**config.mk**
```make
export PLATFORM = asap7
export DESIGN_NAME = pc_counter
export DESIGN_NICKNAME = d
export VERILOG_FILES = /design/src/rtl/pc_counter.sv
export SDC_FILE = /design/constraint.sdc
export NUM_CORES = 1
export LEC_CHECK = 0
export BUFFER_PORTS_ARGS = -buffer_cell BUFx2_ASAP7_75t_R
export CELL_PAD_IN_SITES_DETAIL_PLACEMENT = 2
export CELL_PAD_IN_SITES_GLOBAL_PLACEMENT = 2
export CORE_MARGIN = 2.5
export CORE_UTILIZATION = 35
export CORNER = TC
export DETAILED_ROUTE_END_ITERATION = 8
export GPL_TIMING_DRIVEN = 0
export HOLD_SLACK_MARGIN = 15.0
export MAX_ROUTING_LAYER = M5
export PLACE_DENSITY_LB_ADDON = 0.3
export SLEW_MARGIN = 15
export SYNTH_ARGS = -nofsm -noshare
export SYNTH_HDL_FRONTEND = slang
export SYNTH_SLANG_ARGS = --single-unit
export TNS_END_PERCENT = 1
```
**constraint.sdc**
```tcl
# times in ps, capacitances in fF
create_clock -name clk -period 310 [get_ports clk]
set_input_delay 62 -clock clk [delete_from_list [all_inputs] [get_ports clk]]
set_output_delay 62 -clock clk [all_outputs]
set_load 10 [all_outputs]
```
**src/rtl/pc_counter.sv**
```systemverilog
// Registered up/down counter with parallel load, configurable step and
// overflow policy, plus boundary-event pulse and sticky overflow flag.
module pc_counter #(
  parameter int                 WIDTH     = 16,
  parameter int                 STEP      = 1,
  parameter bit                 SATURATE  = 1'b0,
  parameter logic [WIDTH-1:0]   RESET_VAL = '0
) (
  input  logic             clk,
  input  logic             rst_n,
  input  logic             load,
  input  logic             inc,
  input  logic             dec,
  input  logic [WIDTH-1:0] in,
  input  logic             clr_ovf,
  output logic [WIDTH-1:0] out,
  output logic             wrap,
  output logic             ovf,
  output logic             at_max,
  output logic             at_min
);

  localparam logic [WIDTH:0]   STEP_X  = (WIDTH+1)'(STEP);
  localparam logic [WIDTH-1:0] MAX_VAL = '1;
  localparam logic [WIDTH-1:0] MIN_VAL = '0;

  typedef enum logic [1:0] {
    OP_HOLD = 2'd0,
    OP_LOAD = 2'd1,
    OP_INC  = 2'd2,
    OP_DEC  = 2'd3
  } op_e;

  op_e              op;
  logic [WIDTH:0]   sum_x;
  logic [WIDTH:0]   diff_x;
  logic             inc_evt;
  logic             dec_evt;
  logic [WIDTH-1:0] next_out;
  logic             next_evt;

  // Command decode: load beats inc/dec; inc and dec together cancel to hold.
  always_comb begin
    op = OP_HOLD;
    if (load)             op = OP_LOAD;
    else if (inc && !dec) op = OP_INC;
    else if (dec && !inc) op = OP_DEC;
  end

  // One extra bit exposes carry out of the add and borrow out of the subtract.
  assign sum_x   = {1'b0, out} + STEP_X;
  assign diff_x  = {1'b0, out} - STEP_X;
  assign inc_evt = sum_x[WIDTH];
  assign dec_evt = diff_x[WIDTH];

  always_comb begin
    next_out = out;
    next_evt = 1'b0;
    case (op)
      OP_LOAD: next_out = in;
      OP_INC: begin
        next_evt = inc_evt;
        if (inc_evt && SATURATE) next_out = MAX_VAL;
        else                     next_out = sum_x[WIDTH-1:0];
      end
      OP_DEC: begin
        next_evt = dec_evt;
        if (dec_evt && SATURATE) next_out = MIN_VAL;
        else                     next_out = diff_x[WIDTH-1:0];
      end
      default: next_out = out;
    endcase
  end

  // A boundary event on the same edge as clr_ovf leaves the flag set.
  always_ff @(posedge clk) begin
    if (!rst_n) begin
      out  <= RESET_VAL;
      wrap <= 1'b0;
      ovf  <= 1'b0;
    end else begin
      out  <= next_out;
      wrap <= next_evt;
      if (next_evt)     ovf <= 1'b1;
      else if (clr_ovf) ovf <= 1'b0;
    end
  end

  assign at_max = (out == MAX_VAL);
  assign at_min = (out == MIN_VAL);

endmodule

```
# --- After elaboration in Yosys (flattened, before gate mapping) ---
# Cells that the tools add are included.
totals:
  word_cells: 23
  regBits: 18
  out_inout_bits: 20
classes:
  eq_ne: 4
  n_mux: 7
  n_reduce_logical: 7
  addsub: 2
ops:
  columns: ["op", "count"]
  rows:
  - ["$pmux 16 s3", 1]
  - ["$add 16x1->17 const B", 1]
  - ["$sub 16x1->17 const B", 1]
  - ["$eq 16x16->1 const B", 1]
  - ["$logic_not 16->1", 1]
  - ["$mux 2", 3]
  - ["$eq 2x2->1 const B", 2]
  - ["$reduce_bool 3->1", 1]
  - ["$eq 2x1->1 const B", 1]
  - ["$logic_and 1x1->1", 2]
  - ["$logic_not 1->1", 2]
  - ["$mux 1", 2]
  - ["$pmux 1 s2", 1]
  - ["$reduce_bool 2->1", 1]

# --- Depth between registers and ports, before layout ---
# Gate-level depths: netlist (run 1).
logic_depth:
  depth_word: 8
  ltp_mapped: 7
  ltp_nobuf: 5

# --- Worst setup path before layout (run 1) ---
# OpenSTA, ideal clock, no wires.
synth_timing:
  path_type: "flip-flop to output port"
  startpoint: "register out[8]"
  endpoint: "output at_min"
  t_required_ps: 248.0
  arrival_time_ps: 219.9
  path_stages_with_launch: 5
  slack_ps: 28.1
  path_cell_list: "DFFHQNx1 BUFx4f AND4x1 AND4x1 AND3x1"
synth_via:
  elab_chain_cells: 1
synth_lines:
  columns: ["element", "line", "source"]
  rows:
  - ["from (decl)", "16", "output logic [WIDTH-1:0] out,"]
  - ["from (signal assigned)", "82", "out <= next_out;"]
  - ["$logic_not 16->1", "90", "assign at_min = (out == MIN_VAL);"]
  - ["to (decl)", "20", "output logic at_min"]
# Every way passes these cells.

# --- Worst setup path after layout (run 1) ---
layout_timing:
  startpoint: "register out[8]"
  endpoint: "output at_max"
layout_via:
  elab_chain_cells: 1
layout_lines:
  columns: ["element", "line", "source"]
  rows:
  - ["$eq 16x16->1", "89", "assign at_max = (out == MAX_VAL);"]
  - ["to (decl)", "19", "output logic at_max,"]
# Every way passes these cells.

==> impl_metrics.yaml, run 1 <==
status:
  run_status: "finished, violations left"
  failed_checks: "setup timing"
worst_setup_path:
  cp_num_cells: 5
  rr_worst_depth: 7
  critical_path.top_delay_family: "simple AND/OR/NAND/NOR gates"
  worstPathArrival_ps: 268
  setup.worst_path.start_class: "register"
  cp_common_cell: "BUFx6f_ASAP7_75t_R"
  crit_path_top_delay_cell: "DFFHQNx1_ASAP7_75t_R"
  crit_chain: "BUFx6f -> OR5x1 -> OR3x1 -> NOR2x1 -> BUFx6f"
  crit_buf_inv: 2
  max_stage_delay_ps: 60
  required_worst_endpoint_ps: 248
  critPathKind: "register to output port"
  cp-end-kind: "output port"
  largest_fanout_on_the_critical_path: 4
placed_design:
  instance_area_after_placement_um2: 29.3
  port_buffers: 39
  detailed_place_hpwl_um: 577
  place.gp.congestion: 0.607
power_and_ir_drop:
  power.density_cell_area_mw_per_mm2: 7860
  total_power_uw: 245
  static-leakage-power_nw: 27.9
  max_ir_drop_vdd_v: 0.00146
worst_hold_path:
  hold_path.class: "input port to register"
  min_path_cells: 3
routing:
  detailedRoute.firstIterationViolations: 41
  drt-pass1-iter-count: 4
  route.final.wire_length_um: 804
  drt-vias-per-instance: 6.93
  final_antenna_net_count: 0
  routed-via-count: 2233
  detail_route.drc_violations: 0
  route.detailed.wl_per_inst_um: 2.50
yosys:
  ys_dominant_reg_cell: "DFFHQNx1_ASAP7_75t_R"
  ys_warn_count: 1
  netlist-cell-type-count: 40
  netlist_area_um2: 24.7
  async_reset_ff_frac: 0
  synth.net_count: 225
  synth.ff_latch_count: 18
  yosysSeqAreaShare: 0.212
  avgSynthCellArea_um2: 0.122
  post_synthesis_cells: 203
timing:
  finalHoldWorstSlack_ps: 38.1
  final.min_clock_period_ps: 330
  fmax_ghz: 3.03
  slew_of_the_pin_with_the_lowest_slew_margin_ps: 70.0
  maxSlewViolCount: 0
  setup_viol_count_final: 2
  postLayoutSetupSlackWorst_ps: -19.9
  hold_viol_final: 0
  fin_tns_setup_ps: -36.6
  slew_headroom: 0.781
  final.period_utilization: 1.06
  fin_worst_skew_ps: 4.30
  unrepaired_setup_endpoints_after_global_routing: "true"
final_layout:
  design.final.nets: 285
  drive_gt1_frac: 0.496
  final_util: 0.463
  number_of_antenna_cells_inserted: 0
  layout_common_cells: "BUFx2_ASAP7_75t_R, INVx1_ASAP7_75t_R, BUFx3_ASAP7_75t_R, DFFHQNx1_ASAP7_75t_R"
  area_growth_pct: 26.3
  mostFrequentLayoutCell: "BUFx2_ASAP7_75t_R"
  total_non_filler_cell_area_in_the_finished_layout_um2: 31.2
clock_tree:
  number_of_buffers_inserted_by_hold_repair_at_cts: 0
  tritoncts: "done"
  clkSinkCount: 18
  cts_max_level: 1
  clk_transition_reported_paths_ps: 38
  tritoncts.num_buffers: 3
  cts.root.buffer_cell: "BUFx2_ASAP7_75t_R"
  max-clock-path-buffers: 2
  worst_skew_pair_latency_ps: 49
die:
  start_util: 0.367
  floorplan.die_area_um2: 180
  io-pin-count: 42
  row_count: 30
  die_y_um: 13.4
  core_area_um2: 67.4
  die_width_um: 13.4
grt:
  grt_first_pass_wirelength_um: 1230
  overflow: 0
  grt_pass1_vias: 2262
  grtUsageTotal: 0.0698
  grt_max_degree: 11
run:
  maxCapViolCount: 0
sequential cells by signal (all words and copies together), names as in the netlist:
name and cells:
out 16, ovf 1, wrap 1
final timing paths:
| kind | start | end | slack [ps] |
|---|---|---|---|
| worst max-delay path | out[8]$_SDFFE_PN0P_ | at_max | -20 |
| worst min-delay path | clr_ovf | ovf$_SDFFE_PN0P_ | 38 |
| worst max register to register | out[3]$_SDFFE_PN0P_ | out[11]$_SDFFE_PN0P_ | 10 |
| worst min register to register | ovf$_SDFFE_PN0P_ | ovf$_SDFFE_PN0P_ | 75 |
power by group:
part	switching [mW]	internal, mW	total [mW]
Sequential	0.00513	0.0753	0.0804
Combinational	0.0686	0.0553	0.124
Clock	0.0252	0.0159	0.0410
Total	0.0989	0.146	0.245
cells by family after synthesis:
group	Yosys count	synth area share
AO/OA/AOI/OAI	65	0.314
XOR/XNOR	11	0.0726
buffers and inverters	39	0.115
flip-flops	18	0.212
AND/OR/NAND/NOR	70	0.286
stage by stage:
step                      instances  setup WS (ps)
after floorplan                 203           28.1
final                           322          -19.9
after detailed placement        302           12.5
after CTS                       320          -21.8
after global routing            322          -29.6
after global placement          302           13.9
Yosys cell counts, types with 3 or more instances:
| library cell | instances | area [um2] |
|---|---|---|
| AND2x2_ASAP7_75t_R | 9 | 0.787 |
| AND3x1_ASAP7_75t_R | 15 | 1.31 |
| AND4x1_ASAP7_75t_R | 8 | 0.816 |
| AO21x1_ASAP7_75t_R | 15 | 1.31 |
| AO221x1_ASAP7_75t_R | 7 | 1.02 |
| AO32x1_ASAP7_75t_R | 4 | 0.467 |
| AOI211x1_ASAP7_75t_R | 4 | 0.700 |
| AOI21x1_ASAP7_75t_R | 5 | 0.583 |
| BUFx2_ASAP7_75t_R | 7 | 0.510 |
| BUFx3_ASAP7_75t_R | 3 | 0.262 |
| BUFx6f_ASAP7_75t_R | 4 | 0.583 |
| DFFHQNx1_ASAP7_75t_R | 18 | 5.25 |
| INVx1_ASAP7_75t_R | 21 | 0.919 |
| NOR2x1_ASAP7_75t_R | 7 | 0.612 |
| NOR3x1_ASAP7_75t_R | 4 | 0.642 |
| OA211x2_ASAP7_75t_R | 7 | 0.816 |
| OA21x2_ASAP7_75t_R | 15 | 1.53 |
| OR3x1_ASAP7_75t_R | 12 | 1.05 |
| OR4x1_ASAP7_75t_R | 4 | 0.408 |
| XNOR2x2_ASAP7_75t_R | 8 | 1.28 |
repair_timing:
action | 4_1_cts | 5_1_grt
pin swaps | 4 | 3
gates resized for setup | 10 | 1
setup buffers | 14 | 4
endpoints found under the setup margin | 2 | 4
cell type report:
type / count / area (um2)
Buffer: 15 / 1.56
Clock buffer: 4 / 0.335
Fill cell: 468 / 36.2
Inverter: 22 / 1.02
Multi-Input combinational cell: 146 / 16.7
Sequential cell: 18 / 5.26
Tap cell: 60 / 1.75
Timing Repair Buffer: 57 / 4.56
per-layer routing:
metal,wire length (um),up-vias,global-route usage,part of all wire
M7,0,-,-,0
M6,0,0,-,0
M5,33,0,0.0189,0.041
M4,77,28,0.0190,0.096
M3,403,115,0.113,0.50
M2,289,1225,0.108,0.36
M1,-,865,-,-
worst register-to-register path: cells and delay by family, from the launching register on:
family / cells / stage delay (ps)
compound gates: 2 / 67
xor+xnor: 1 / 39
buf+inv: 2 / 54
flops: 1 / 70
simple gates: 2 / 75
Note: power is estimated with default switching activity, not from simulation.
==> run 2: changes to the inputs <==
--- a/config.mk
+++ b/config.mk
@@ -11,11 +11,13 @@
 export CORE_MARGIN = 2.5
 export CORE_UTILIZATION = 35
 export CORNER = TC
+export CTS_CLUSTER_SIZE = 8
 export DETAILED_ROUTE_END_ITERATION = 8
 export GPL_TIMING_DRIVEN = 0
 export HOLD_SLACK_MARGIN = 15.0
 export MAX_ROUTING_LAYER = M5
 export PLACE_DENSITY_LB_ADDON = 0.3
+export SETUP_SLACK_MARGIN = 50.0
 export SLEW_MARGIN = 15
 export SYNTH_ARGS = -nofsm -noshare
 export SYNTH_HDL_FRONTEND = slang
==> run 2 against run 1 <==
Compared with the run above: the run still ends with setup timing unresolved; critical endpoint unchanged; setup slack improved by 1.8 ps; total power is 4.2% higher; flip-flop and latch count did not move; clock skew fell by 0.37 ps.
==> impl_metrics.yaml, run 2 (synthesis results as in run 1) <==
status:
  run_status: "finished, violations left"
  failed_checks: "setup timing"
worst_setup_path:
  crit_buf_inv: 3
  setup.worst_path.start_class: "register"
  worstPathArrival_ps: 266
  cp_num_cells: 6
  crit_path_top_delay_cell: "DFFHQNx1_ASAP7_75t_R"
  largest_fanout_on_the_critical_path: 4
  cp-end-kind: "output port"
  cp_common_cell: "BUFx6f_ASAP7_75t_R"
  critical_path.top_delay_family: "simple AND/OR/NAND/NOR gates"
  max_stage_delay_ps: 59
  crit_chain: "BUFx6f -> OR4x1 -> BUFx6f -> OR3x1 -> NOR2x2 -> BUFx6f"
  critPathKind: "register to output port"
  required_worst_endpoint_ps: 248
  rr_worst_depth: 9
routing:
  final_antenna_net_count: 0
  drt-pass1-iter-count: 4
  routed-via-count: 2246
  drt-vias-per-instance: 6.98
  detailedRoute.firstIterationViolations: 77
  route.detailed.wl_per_inst_um: 2.43
  route.final.wire_length_um: 783
  detail_route.drc_violations: 0
grt:
  grt-busiest-layer: "M2"
  grt.m2_usage: 0.109
  gr-usage-m4: 0.0194
  overflow: 0
  grt_pass1_vias: 2192
  grtUsageTotal: 0.0672
  grt_use_m3: 0.103
  grt_max_degree: 11
  grt_first_pass_wirelength_um: 1180
clock_tree:
  clkSinkCount: 18
  cts.root.buffer_cell: "BUFx2_ASAP7_75t_R"
  tritoncts.num_buffers: 3
  max-clock-path-buffers: 2
  worst_skew_pair_latency_ps: 48
  cts_max_level: 1
  tritoncts: "done"
  number_of_buffers_inserted_by_hold_repair_at_cts: 0
  clk_transition_reported_paths_ps: 37
final_layout:
  design.final.nets: 285
  total_non_filler_cell_area_in_the_finished_layout_um2: 32.7
  seq_area_um2: 5.25
  total_area_of_multi_input_combinational_cells_um2: 17.0
  drive_gt1_frac: 0.531
  layout_common_cells: "BUFx2_ASAP7_75t_R, BUFx3_ASAP7_75t_R, DFFHQNx1_ASAP7_75t_R"
  regMostFlops: "out"
  mostFrequentLayoutCell: "BUFx2_ASAP7_75t_R"
  number_of_antenna_cells_inserted: 0
  filler_cell_count: 466
  area_growth_pct: 32.2
  largest_reg_flops: 16
  largest_registers: "out: 16 flops, ovf: 1 flops, wrap: 1 flops"
timing:
  hold_viol_final: 0
  final.period_utilization: 1.06
  maxSlewViolCount: 0
  slew_headroom: 0.785
  setup_viol_count_final: 2
  fin_tns_setup_ps: -34.4
  fin_worst_skew_ps: 3.94
  postLayoutSetupSlackWorst_ps: -18.0
  unrepaired_setup_endpoints_after_global_routing: "true"
  finalHoldWorstSlack_ps: 38.0
  slew_of_the_pin_with_the_lowest_slew_margin_ps: 68.7
  fmax_ghz: 3.05
  final.min_clock_period_ps: 328
die:
  io-pin-count: 42
  start_util: 0.367
  die_width_um: 13.4
  core_area_um2: 67.4
  row_count: 30
  die_y_um: 13.4
  floorplan.die_area_um2: 180
run:
  maxCapViolCount: 0
power_and_ir_drop:
  max_ir_drop_vdd_v: 0.00160
  power.density_cell_area_mw_per_mm2: 7820
  static-leakage-power_nw: 31.1
placed_design:
  place.gp.congestion: 0.621
  detailed_place_hpwl_um: 560
  dp_slack_ps: 10.3
  instance_area_after_placement_um2: 29.5
  port_buffers: 39
worst_hold_path:
  min_path_cells: 3
  hold_path.class: "input port to register"
## run 2: cell types whose count changed in the layout (fill, tap and decap cells not counted), moves of 4 or more
cell	delta
INVx2_ASAP7_75t_R	+4
INVx1_ASAP7_75t_R	-7
BUFx6f_ASAP7_75t_R	+10
BUFx2_ASAP7_75t_R	-15
## run 2: power by group
part	internal [mW]	switching (mW)	total [mW]
sequential	0.0752	0.00490	0.0801
clock	0.0159	0.0249	0.0408
combinational	0.0637	0.0710	0.135
total	0.155	0.101	0.256
## run 2: routing by layer
metal	routed length, um	vias to the layer above	share of wire
M6	0	0	0
M4	62	27	0.079
M2	312	1258	0.40
M1	-	865	-
M3	372	96	0.48
M7	0	-	0
M5	35	0	0.045
## run 2: worst paths after layout
path	from	to	slack, ps
setup / recovery	out[1]$_SDFFE_PN0P_	at_max	-18
hold / removal	clr_ovf	ovf$_SDFFE_PN0P_	38
setup reg to reg	out[1]$_SDFFE_PN0P_	out[13]$_SDFFE_PN0P_	7
hold reg to reg	ovf$_SDFFE_PN0P_	ovf$_SDFFE_PN0P_	76
## run 2: area by class of cell
| cell class | instances | area share |
|---|---|---|
| inverter | 22 | 0.0361 |
| timing repair buffer | 55 | 0.162 |
| sequential | 18 | 0.161 |
| buffer | 17 | 0.0567 |
| tap | 60 | 0.0535 |
| multi-input combinational | 146 | 0.520 |
| clock buffer | 4 | 0.0103 |
## run 2: worst register-to-register path: cells and delay by family (launching register included)
kind                   cells  stage delay (ps)
AO/OA/AOI/OAI              3               69
flip-flops                 1               59
AND/OR/NAND/NOR            2               78
buffers and inverters      4               85
## run 2: repair_timing
action,CTS,global route
setup endpoints to repair,19,29
resized for setup,33,24
pin swaps,13,18
hold endpoints to repair,0,0
setup buffers,14,2
## run 2: per-stage QoR
stage	cells	util	power, mW
after floorplan	203	-	0.177
after global placement	302	0.438	0.197
after detailed placement	302	0.438	0.198
after CTS	320	0.474	0.251
after global routing	322	0.485	0.264
final	322	0.485	0.256
